<file path="src/rtl/alu_arbiter_if.sv">
// Request, ALU-bus and response signals shared between the requesters,
// the arbiter and the combinational ALU.
interface alu_arbiter_if;
    // requester side
    logic       req0;
    logic       req1;
    logic [3:0] op0_a;
    logic [3:0] op1_a;
    logic [3:0] op0_b;
    logic [3:0] op1_b;
    logic [1:0] op0_sel;
    logic [1:0] op1_sel;
    logic [1:0] op0_sw;
    logic [1:0] op1_sw;
    logic       gnt0;
    logic       gnt1;
    // ALU bus
    logic [3:0] alu_in1;
    logic [3:0] alu_in2;
    logic [1:0] alu_selector;
    logic       alu_switch1;
    logic       alu_switch2;
    logic [7:0] alu_out;
    // response port
    logic       rsp_valid;
    logic       rsp_id;
    logic [7:0] rsp_data;
    logic       rsp_ready;
    logic       busy;

    // arbiter view
    modport slave (
        input  req0, req1, op0_a, op1_a, op0_b, op1_b,
               op0_sel, op1_sel, op0_sw, op1_sw, alu_out, rsp_ready,
        output gnt0, gnt1, alu_in1, alu_in2, alu_selector,
               alu_switch1, alu_switch2, rsp_valid, rsp_id, rsp_data, busy
    );

    // requester / ALU / consumer view
    modport master (
        output req0, req1, op0_a, op1_a, op0_b, op1_b,
               op0_sel, op1_sel, op0_sw, op1_sw, alu_out, rsp_ready,
        input  gnt0, gnt1, alu_in1, alu_in2, alu_selector,
               alu_switch1, alu_switch2, rsp_valid, rsp_id, rsp_data, busy
    );
endinterface

</file>
<file path="src/rtl/alu_arbiter.sv">
// Two-port round-robin arbiter/sequencer for the 4-bit ALU: grants one
// request at a time, drives the ALU bus, waits SETTLE_CYCLES edges, then
// returns the captured 8-bit result over a valid/ready port.
module alu_arbiter #(
    parameter int unsigned SETTLE_CYCLES = 1  // legal 1..15
) (
    input  logic          clk,
    input  logic          rst_n,
    alu_arbiter_if.slave  bus
);

    typedef enum logic [1:0] {
        IDLE   = 2'd0,
        SETTLE = 2'd1,
        RESP   = 2'd2
    } state_t;

    state_t     state_q,     state_d;
    logic [3:0] cnt_q,       cnt_d;
    logic       last_q,      last_d;
    logic       gnt0_q,      gnt0_d;
    logic       gnt1_q,      gnt1_d;
    logic [3:0] in1_q,       in1_d;
    logic [3:0] in2_q,       in2_d;
    logic [1:0] sel_q,       sel_d;
    logic       sw1_q,       sw1_d;
    logic       sw2_q,       sw2_d;
    logic       rsp_valid_q, rsp_valid_d;
    logic       rsp_id_q,    rsp_id_d;
    logic [7:0] rsp_data_q,  rsp_data_d;
    logic       winner;

    // Next-state: arbitration in IDLE, settle countdown, response handshake.
    always_comb begin
        state_d     = state_q;
        cnt_d       = cnt_q;
        last_d      = last_q;
        gnt0_d      = 1'b0;
        gnt1_d      = 1'b0;
        in1_d       = in1_q;
        in2_d       = in2_q;
        sel_d       = sel_q;
        sw1_d       = sw1_q;
        sw2_d       = sw2_q;
        rsp_valid_d = rsp_valid_q;
        rsp_id_d    = rsp_id_q;
        rsp_data_d  = rsp_data_q;
        // on a tie the requester not served last wins; otherwise the sole requester
        winner      = (bus.req0 && bus.req1) ? ~last_q : bus.req1;

        unique case (state_q)
            IDLE: begin
                if (bus.req0 || bus.req1) begin
                    if (winner) begin
                        gnt1_d = 1'b1;
                        in1_d  = bus.op1_a;
                        in2_d  = bus.op1_b;
                        sel_d  = bus.op1_sel;
                        sw1_d  = bus.op1_sw[0];
                        sw2_d  = bus.op1_sw[1];
                    end else begin
                        gnt0_d = 1'b1;
                        in1_d  = bus.op0_a;
                        in2_d  = bus.op0_b;
                        sel_d  = bus.op0_sel;
                        sw1_d  = bus.op0_sw[0];
                        sw2_d  = bus.op0_sw[1];
                    end
                    last_d  = winner;
                    cnt_d   = 4'(SETTLE_CYCLES);
                    state_d = SETTLE;
                end
            end
            SETTLE: begin
                cnt_d = cnt_q - 4'd1;
                // last_q still names the owner of the operation in flight
                if (cnt_q <= 4'd1) begin
                    cnt_d       = '0;
                    rsp_data_d  = bus.alu_out;
                    rsp_id_d    = last_q;
                    rsp_valid_d = 1'b1;
                    state_d     = RESP;
                end
            end
            RESP: begin
                if (bus.rsp_ready) begin
                    rsp_valid_d = 1'b0;
                    state_d     = IDLE;
                end
            end
            default: state_d = IDLE;
        endcase
    end

    // State and registered outputs; asynchronous reset aborts any operation.
    always_ff @(posedge clk or negedge rst_n) begin
        if (!rst_n) begin
            state_q     <= IDLE;
            cnt_q       <= '0;
            last_q      <= 1'b1;
            gnt0_q      <= 1'b0;
            gnt1_q      <= 1'b0;
            in1_q       <= '0;
            in2_q       <= '0;
            sel_q       <= '0;
            sw1_q       <= 1'b0;
            sw2_q       <= 1'b0;
            rsp_valid_q <= 1'b0;
            rsp_id_q    <= 1'b0;
            rsp_data_q  <= '0;
        end else begin
            state_q     <= state_d;
            cnt_q       <= cnt_d;
            last_q      <= last_d;
            gnt0_q      <= gnt0_d;
            gnt1_q      <= gnt1_d;
            in1_q       <= in1_d;
            in2_q       <= in2_d;
            sel_q       <= sel_d;
            sw1_q       <= sw1_d;
            sw2_q       <= sw2_d;
            rsp_valid_q <= rsp_valid_d;
            rsp_id_q    <= rsp_id_d;
            rsp_data_q  <= rsp_data_d;
        end
    end

    assign bus.gnt0         = gnt0_q;
    assign bus.gnt1         = gnt1_q;
    assign bus.alu_in1      = in1_q;
    assign bus.alu_in2      = in2_q;
    assign bus.alu_selector = sel_q;
    assign bus.alu_switch1  = sw1_q;
    assign bus.alu_switch2  = sw2_q;
    assign bus.rsp_valid    = rsp_valid_q;
    assign bus.rsp_id       = rsp_id_q;
    assign bus.rsp_data     = rsp_data_q;
    assign bus.busy         = (state_q != IDLE);

endmodule

</file>
<file path="src/flat_wrapper.sv">
// flat-port wrapper written by rule: the top's interface ports become plain ports
module alu_arbiter_flat 
#(
    parameter int unsigned SETTLE_CYCLES = 1                
)
  (clk, rst_n, bus_req0, bus_req1, bus_op0_a, bus_op1_a, bus_op0_b, bus_op1_b, bus_op0_sel, bus_op1_sel, bus_op0_sw, bus_op1_sw, bus_alu_out, bus_rsp_ready, bus_gnt0, bus_gnt1, bus_alu_in1, bus_alu_in2, bus_alu_selector, bus_alu_switch1, bus_alu_switch2, bus_rsp_valid, bus_rsp_id, bus_rsp_data, bus_busy);
  alu_arbiter_if bus_i ();
  input  logic clk;
  input  logic rst_n;
  input wire logic [$bits(bus_i.req0)-1:0] bus_req0;
  input wire logic [$bits(bus_i.req1)-1:0] bus_req1;
  input wire logic [$bits(bus_i.op0_a)-1:0] bus_op0_a;
  input wire logic [$bits(bus_i.op1_a)-1:0] bus_op1_a;
  input wire logic [$bits(bus_i.op0_b)-1:0] bus_op0_b;
  input wire logic [$bits(bus_i.op1_b)-1:0] bus_op1_b;
  input wire logic [$bits(bus_i.op0_sel)-1:0] bus_op0_sel;
  input wire logic [$bits(bus_i.op1_sel)-1:0] bus_op1_sel;
  input wire logic [$bits(bus_i.op0_sw)-1:0] bus_op0_sw;
  input wire logic [$bits(bus_i.op1_sw)-1:0] bus_op1_sw;
  input wire logic [$bits(bus_i.alu_out)-1:0] bus_alu_out;
  input wire logic [$bits(bus_i.rsp_ready)-1:0] bus_rsp_ready;
  output wire logic [$bits(bus_i.gnt0)-1:0] bus_gnt0;
  output wire logic [$bits(bus_i.gnt1)-1:0] bus_gnt1;
  output wire logic [$bits(bus_i.alu_in1)-1:0] bus_alu_in1;
  output wire logic [$bits(bus_i.alu_in2)-1:0] bus_alu_in2;
  output wire logic [$bits(bus_i.alu_selector)-1:0] bus_alu_selector;
  output wire logic [$bits(bus_i.alu_switch1)-1:0] bus_alu_switch1;
  output wire logic [$bits(bus_i.alu_switch2)-1:0] bus_alu_switch2;
  output wire logic [$bits(bus_i.rsp_valid)-1:0] bus_rsp_valid;
  output wire logic [$bits(bus_i.rsp_id)-1:0] bus_rsp_id;
  output wire logic [$bits(bus_i.rsp_data)-1:0] bus_rsp_data;
  output wire logic [$bits(bus_i.busy)-1:0] bus_busy;
  assign bus_i.req0 = bus_req0;
  assign bus_i.req1 = bus_req1;
  assign bus_i.op0_a = bus_op0_a;
  assign bus_i.op1_a = bus_op1_a;
  assign bus_i.op0_b = bus_op0_b;
  assign bus_i.op1_b = bus_op1_b;
  assign bus_i.op0_sel = bus_op0_sel;
  assign bus_i.op1_sel = bus_op1_sel;
  assign bus_i.op0_sw = bus_op0_sw;
  assign bus_i.op1_sw = bus_op1_sw;
  assign bus_i.alu_out = bus_alu_out;
  assign bus_i.rsp_ready = bus_rsp_ready;
  assign bus_gnt0 = bus_i.gnt0;
  assign bus_gnt1 = bus_i.gnt1;
  assign bus_alu_in1 = bus_i.alu_in1;
  assign bus_alu_in2 = bus_i.alu_in2;
  assign bus_alu_selector = bus_i.alu_selector;
  assign bus_alu_switch1 = bus_i.alu_switch1;
  assign bus_alu_switch2 = bus_i.alu_switch2;
  assign bus_rsp_valid = bus_i.rsp_valid;
  assign bus_rsp_id = bus_i.rsp_id;
  assign bus_rsp_data = bus_i.rsp_data;
  assign bus_busy = bus_i.busy;
  alu_arbiter #(.SETTLE_CYCLES(SETTLE_CYCLES)) u_core (.clk(clk), .rst_n(rst_n), .bus(bus_i));
endmodule
</file>
<file path="config.mk">
export PLATFORM = asap7
export DESIGN_NAME = alu_arbiter_flat
export DESIGN_NICKNAME = d
export VERILOG_FILES = /design/src/rtl/alu_arbiter_if.sv /design/src/rtl/alu_arbiter.sv /design/src/flat_wrapper.sv
export SDC_FILE = /design/constraint.sdc
export NUM_CORES = 1
export LEC_CHECK = 0
export BUFFER_PORTS_ARGS = -buffer_cell BUFx2_ASAP7_75t_R
export CORE_ASPECT_RATIO = 0.75
export CORE_MARGIN = 0.5
export CORE_UTILIZATION = 40
export CORNER = TC
export DETAILED_ROUTE_END_ITERATION = 12
export PLACE_DENSITY = 0.74
export SLEW_MARGIN = 20
export SYNTH_ARGS = -nofsm -noshare
export SYNTH_HDL_FRONTEND = slang
export SYNTH_SLANG_ARGS = --single-unit
</file>
<file path="constraint.sdc">
# times in ps, capacitances in fF
create_clock -name clk -period 520 [get_ports clk]
set_input_delay 104 -clock clk [delete_from_list [all_inputs] [get_ports clk]]
set_output_delay 104 -clock clk [all_outputs]
set_load 0.5 [all_outputs]
</file>
# Yosys cells after proc, flatten, opt, wreduce, memory -nomap -nowiden
# Cells that the tools add are included.
op_classes:
  add_sub_neg: 1
  n_lt_le_gt_ge: 1
  eq_ne: 5
  mux: 22
  bitwise: 1
  reduce_logical: 11
op_table:
  columns: ["op", "count"]
  rows:
  - ["two-way mux 4 bit", 4]
  - ["two-way mux 1 bit", 11]
  - ["two-way mux 2 bit", 4]
  - ["case mux 4 bit (2 select lines)", 1]
  - ["case mux 2 bit (3 select lines)", 1]
  - ["AND reduction 2 bit", 3]
  - ["AND reduction 3 bit", 2]
  - ["nonzero test 2 bit", 3]
  - ["<= comparator 4 x 1 -> 1 bit (second input constant)", 1]
  - ["!= test 2 x 1 -> 1 bit (second input constant)", 2]
  - ["subtractor 4 x 1 -> 4 bit (second input constant)", 1]
  - ["equality test 2 x 1 -> 1 bit (second input constant)", 1]
  - ["equality test 2 bit (second input constant)", 1]
  - ["zero test 2 bit", 1]
  - ["!= test 2 bit (second input constant)", 1]
  - ["case mux 1 bit (2 select lines)", 1]
  - ["logical AND 1 bit", 1]
  - ["logical OR 1 bit", 1]
  - ["NOT 1 bit", 1]
word_totals:
  regBits: 31
  wordCells: 54

# Logic depth before layout (Yosys ltp)
logic_depth:
  ltp_word: 5
  mapped_depth: 5

# Worst setup path after synthesis
# Ideal clock, no wire load.
synth_timing:
  path_kind: "input-to-reg"
  start: "input port bus_req0"
  end: "register u_core.in1_q[1], in the netlist u_core.bus.alu_in1[1]"
  setup_ps: 19.2
  t_arrival_ps: 207.8
  slack_ps: 293.0
  path_stages: 4
  cell_sequence: "OR2x2 -> NAND2x1 -> BUFx3 -> AO222x2"
synth_between:
  elab_chain_cells: 3
synth_rtl:
  columns: ["element", "line", "text"]
  rows:
  - ["from (decl)", "flat_wrapper.sv:10", "input wire logic [$bits(bus_i.req0)-1:0] bus_req0;"]
  - ["logical AND 1 bit", "alu_arbiter.sv:49", "winner = (bus.req0 && bus.req1) ? ~last_q : bus.req1;"]
  - ["two-way mux 1 bit", "alu_arbiter.sv:49", null]
  - ["two-way mux 4 bit", "alu_arbiter.sv:54", "if (winner) begin"]
  - ["to (signal assigned)", "alu_arbiter.sv:117", "in1_q <= in1_d;"]
  - ["to (decl)", "alu_arbiter.sv:23", "logic [3:0] in1_q, in1_d;"]
# Parallel ways exist; a longest one is shown, timed or not.
# A chain may end at the register's enable or synchronous reset.

# Final worst setup path
layout_timing:
  start: "register u_core.state_q[0]"
  end: "output port bus_busy"
layout_between:
  elab_chain_cells: 1
layout_rtl:
  columns: ["element", "line", "text"]
  rows:
  - ["from (decl)", "alu_arbiter.sv:18", "state_t state_q, state_d;"]
  - ["from (signal assigned)", "alu_arbiter.sv:112", "state_q <= state_d;"]
  - ["nonzero test 2 bit", "alu_arbiter.sv:138", "assign bus.busy = (state_q != IDLE);"]
  - ["to (decl)", "flat_wrapper.sv:32", "output wire logic [$bits(bus_i.busy)-1:0] bus_busy;"]
# Every way passes these cells.

==> metrics <==
first-pass GRT wire length=637 um; status=completed; RSZ-0062 raised after global routing=no; Synth Instances=136; Min Clock Period, post-route=302.1 ps; reg-to-reg setup timing slack=259 ps; Hold Crit Class=flip-flop to flip-flop; CTS root buf=BUFx2; CP arrival=198 ps; antenna diode count=0; Starting Density=40.87%; Largest stage delay, worst path=84 ps; Synth area leaders=DFFASRHQNx1, AO222x2, INVx1; CP cell instances=AND2x4 -> INVx1 -> BUFx2; M2 wire length=151 um; endpoints failing setup=0; Final #Nets=268; sequential share of power=38.3%; post-CTS setup buffers=0; vias in the first global route=1495; DR WL M3=173 um; final number of max-transition violations=0; achievable frequency=3310 MHz; FILL cells=289; Worst Reg-to-Reg Cells=4; top-level I/O count=62; Die Span Y=7.311 um; total power=0.3336 mW; Min-Delay Path Depth=1; Total GRT Usage=7.452%; GP Congestion=0.5135; MaxCap Viol Count=0; worst skew pair latency=50 ps; grt total ovfl=0; detailed-route wire length per cell=1.403 um; PortBufs=61; ys flop type=DFFASRHQNx1; final WL=390 um; combinational share of power=47.0%; die area=68.83 um^2; worst vdd ir=3.925 mV; Core ar.=51.98 um^2; leak pwr=18.56 nW; commonest cells in the netlist=INVx1, DFFASRHQNx1, AND2x2; most used standard cell by instance count after synthesis=INVx1; WP data required=416 ps; Yosys top cell by area=DFFASRHQNx1; Post-Syn Area=21.24 um^2; hold path startpoint=u_core.bus.rsp_valid; placed cells=270; area share of the largest cell type after synthesis=55.32%; crit share post-route=58.09%; Worst-Margin Slew=140.8 ps; Num CTS Buffers=5; placed inst area=27.96 um^2; pin count of the biggest net entering global routing=32; # hold bufs at CTS=0; via count=1563; drt via density=5.622; Netlist cell types=24; internal power=0.2250 mW; synthesis-stage register bit count=31; htree depth=2; slowest cell on the critical path=DFFASRHQNx1; dpl hpwl=297.1 um; clk sinks=31; DR DRC count=0; Psw=0.1085 mW; clock tree buffer depth=2; Worst setup EP type=output pin; sequential share of the synthesized area=55.32%; post-route antenna net violation count=0; Sw Share=32.54%; Reg clk slew, reported paths=30 ps; Die W=9.414 um; Synth warnings=1; clock share of power=14.6%; CP Max Fanout=7; Worst setup SP type=flip-flop; 1st-iter DRT viols=13; Setup CP Type=flip-flop to output pin; drt pass-1 iters=2; setup TNS=0 ps; CTS tree=done; Hold Path End=u_core.bus.rsp_valid; multi-input logic area=7.611 um^2; pre-CTS setup slack=245.5 ps; Post-CTS Resized=0; M4 WL=47 um; fin cells=278; area grow syn2layout=35.48%; Worst Setup Slack, final=217.9 ps; Power Density=11590 mW/mm^2; Reg2Reg Capture Point=u_core.cnt_q[0]; Clock Skew=4.066 ps; Slew headroom=56.01%; endpoints failing hold=0; Reg area=11.75 um^2; FF-to-FF Start=u_core.state_q[0]; num rows=23; post-route cell area=28.78 um^2; Post-synth ARST share=100.0%; synthesized area per cell=0.1562 um^2; share of post-route cells with drive strength above 1=49.57%
==> final cells by class <==
type | count | share of cell area [%]
tie | 31 | 4.711
sequential | 31 | 40.83
inverter | 33 | 5.066
clock inverter | 1 | 0.2533
timing repair buffer | 61 | 15.45
clock buffer | 7 | 2.584
multi-input combinational | 68 | 26.44
tap | 46 | 4.661
==> state kept, by name, summed over array words and instances, names as in the netlist, 2 cells and up <==
register / flops
u_core.bus.alu_in1: 4
u_core.bus.alu_in2: 4
u_core.bus.alu_selector: 2
u_core.bus.rsp_data: 8
u_core.cnt_q: 4
u_core.state_q: 2
==> routing by layer <==
layer / vias up / GRT usage (%) / share of wire [%]
M7: - / 0 / 0
M6: 0 / 0 / 0
M5: 0 / 2.583 / 4.9
M4: 38 / 3.612 / 12
M3: 115 / 13.16 / 44
M2: 803 / 17.44 / 39
M1: 607 / - / -
==> layout by cell type, fill, tap and decap left out, types with 2 or more instances in the layout <==
cell type / netlist / final
AND2x4: 4 / 4
BUFx2: 0 / 66
AO21x1: 6 / 6
AND2x2: 13 / 13
OR4x1: 2 / 2
AO21x2: 8 / 8
OR3x1: 4 / 4
AO222x2: 8 / 8
OA22x2: 4 / 4
AND4x1: 2 / 2
OAI21x1: 2 / 2
INVx1: 32 / 32
NAND2x1: 4 / 4
OR2x2: 2 / 2
AOI21x1: 2 / 2
DFFASRHQNx1: 31 / 31
OA21x2: 3 / 3
TIEHIx1: 1 / 31
==> critical path: cells and delay by family, from the launching register on <==
family	cells	cell delay, ps
buffers and inverters	2	27
flip-flops	1	84
AND/OR/NAND/NOR	1	36
==> how the worst max path moves through the flow <==
stage,endpoint,cells after the start,startpoint
2_1_floorplan,u_core.bus.alu_in1[1],4,bus_req0
3_3_place_gp,u_core.bus.alu_switch1,5,bus_req1
3_5_place_dp,u_core.bus.alu_selector[0],5,bus_req1
4_1_cts,bus_busy,3,u_core.state_q[0]
5_1_grt,bus_busy,3,u_core.state_q[0]
6_report,bus_busy,3,u_core.state_q[0]
==> power by group through the flow <==
stage | combinational (mW) | clock, mW | sequential, mW
after CTS | 0.158 | 0.0498 | 0.128
final | 0.157 | 0.0489 | 0.128
after detailed placement | 0.157 | 0 | 0.130
after floorplan | 0.119 | 0 | 0.128
after global routing | 0.165 | 0.0519 | 0.129
after global placement | 0.156 | 0 | 0.130
==> per-stage QoR <==
| step | utilization [%] | hold slack (ps) |
|---|---|---|
| 2_1_floorplan | - | 54.77 |
| 3_3_place_gp | 53.80 | 56.98 |
| 3_5_place_dp | 53.80 | 57.20 |
| 4_1_cts | 55.37 | 55.90 |
| 5_1_grt | 55.37 | 57.02 |
| 6_report | 55.37 | 55.64 |
==> logic make-up after synthesis <==
family          Yosys count  share of synthesized area, %
compound gates           34                         19.84
buf+inv                  36                         8.648
flops                    31                         55.32
other cells               1                        0.2059
simple gates             34                         15.99
Note: power is estimated with default switching activity, not from simulation.
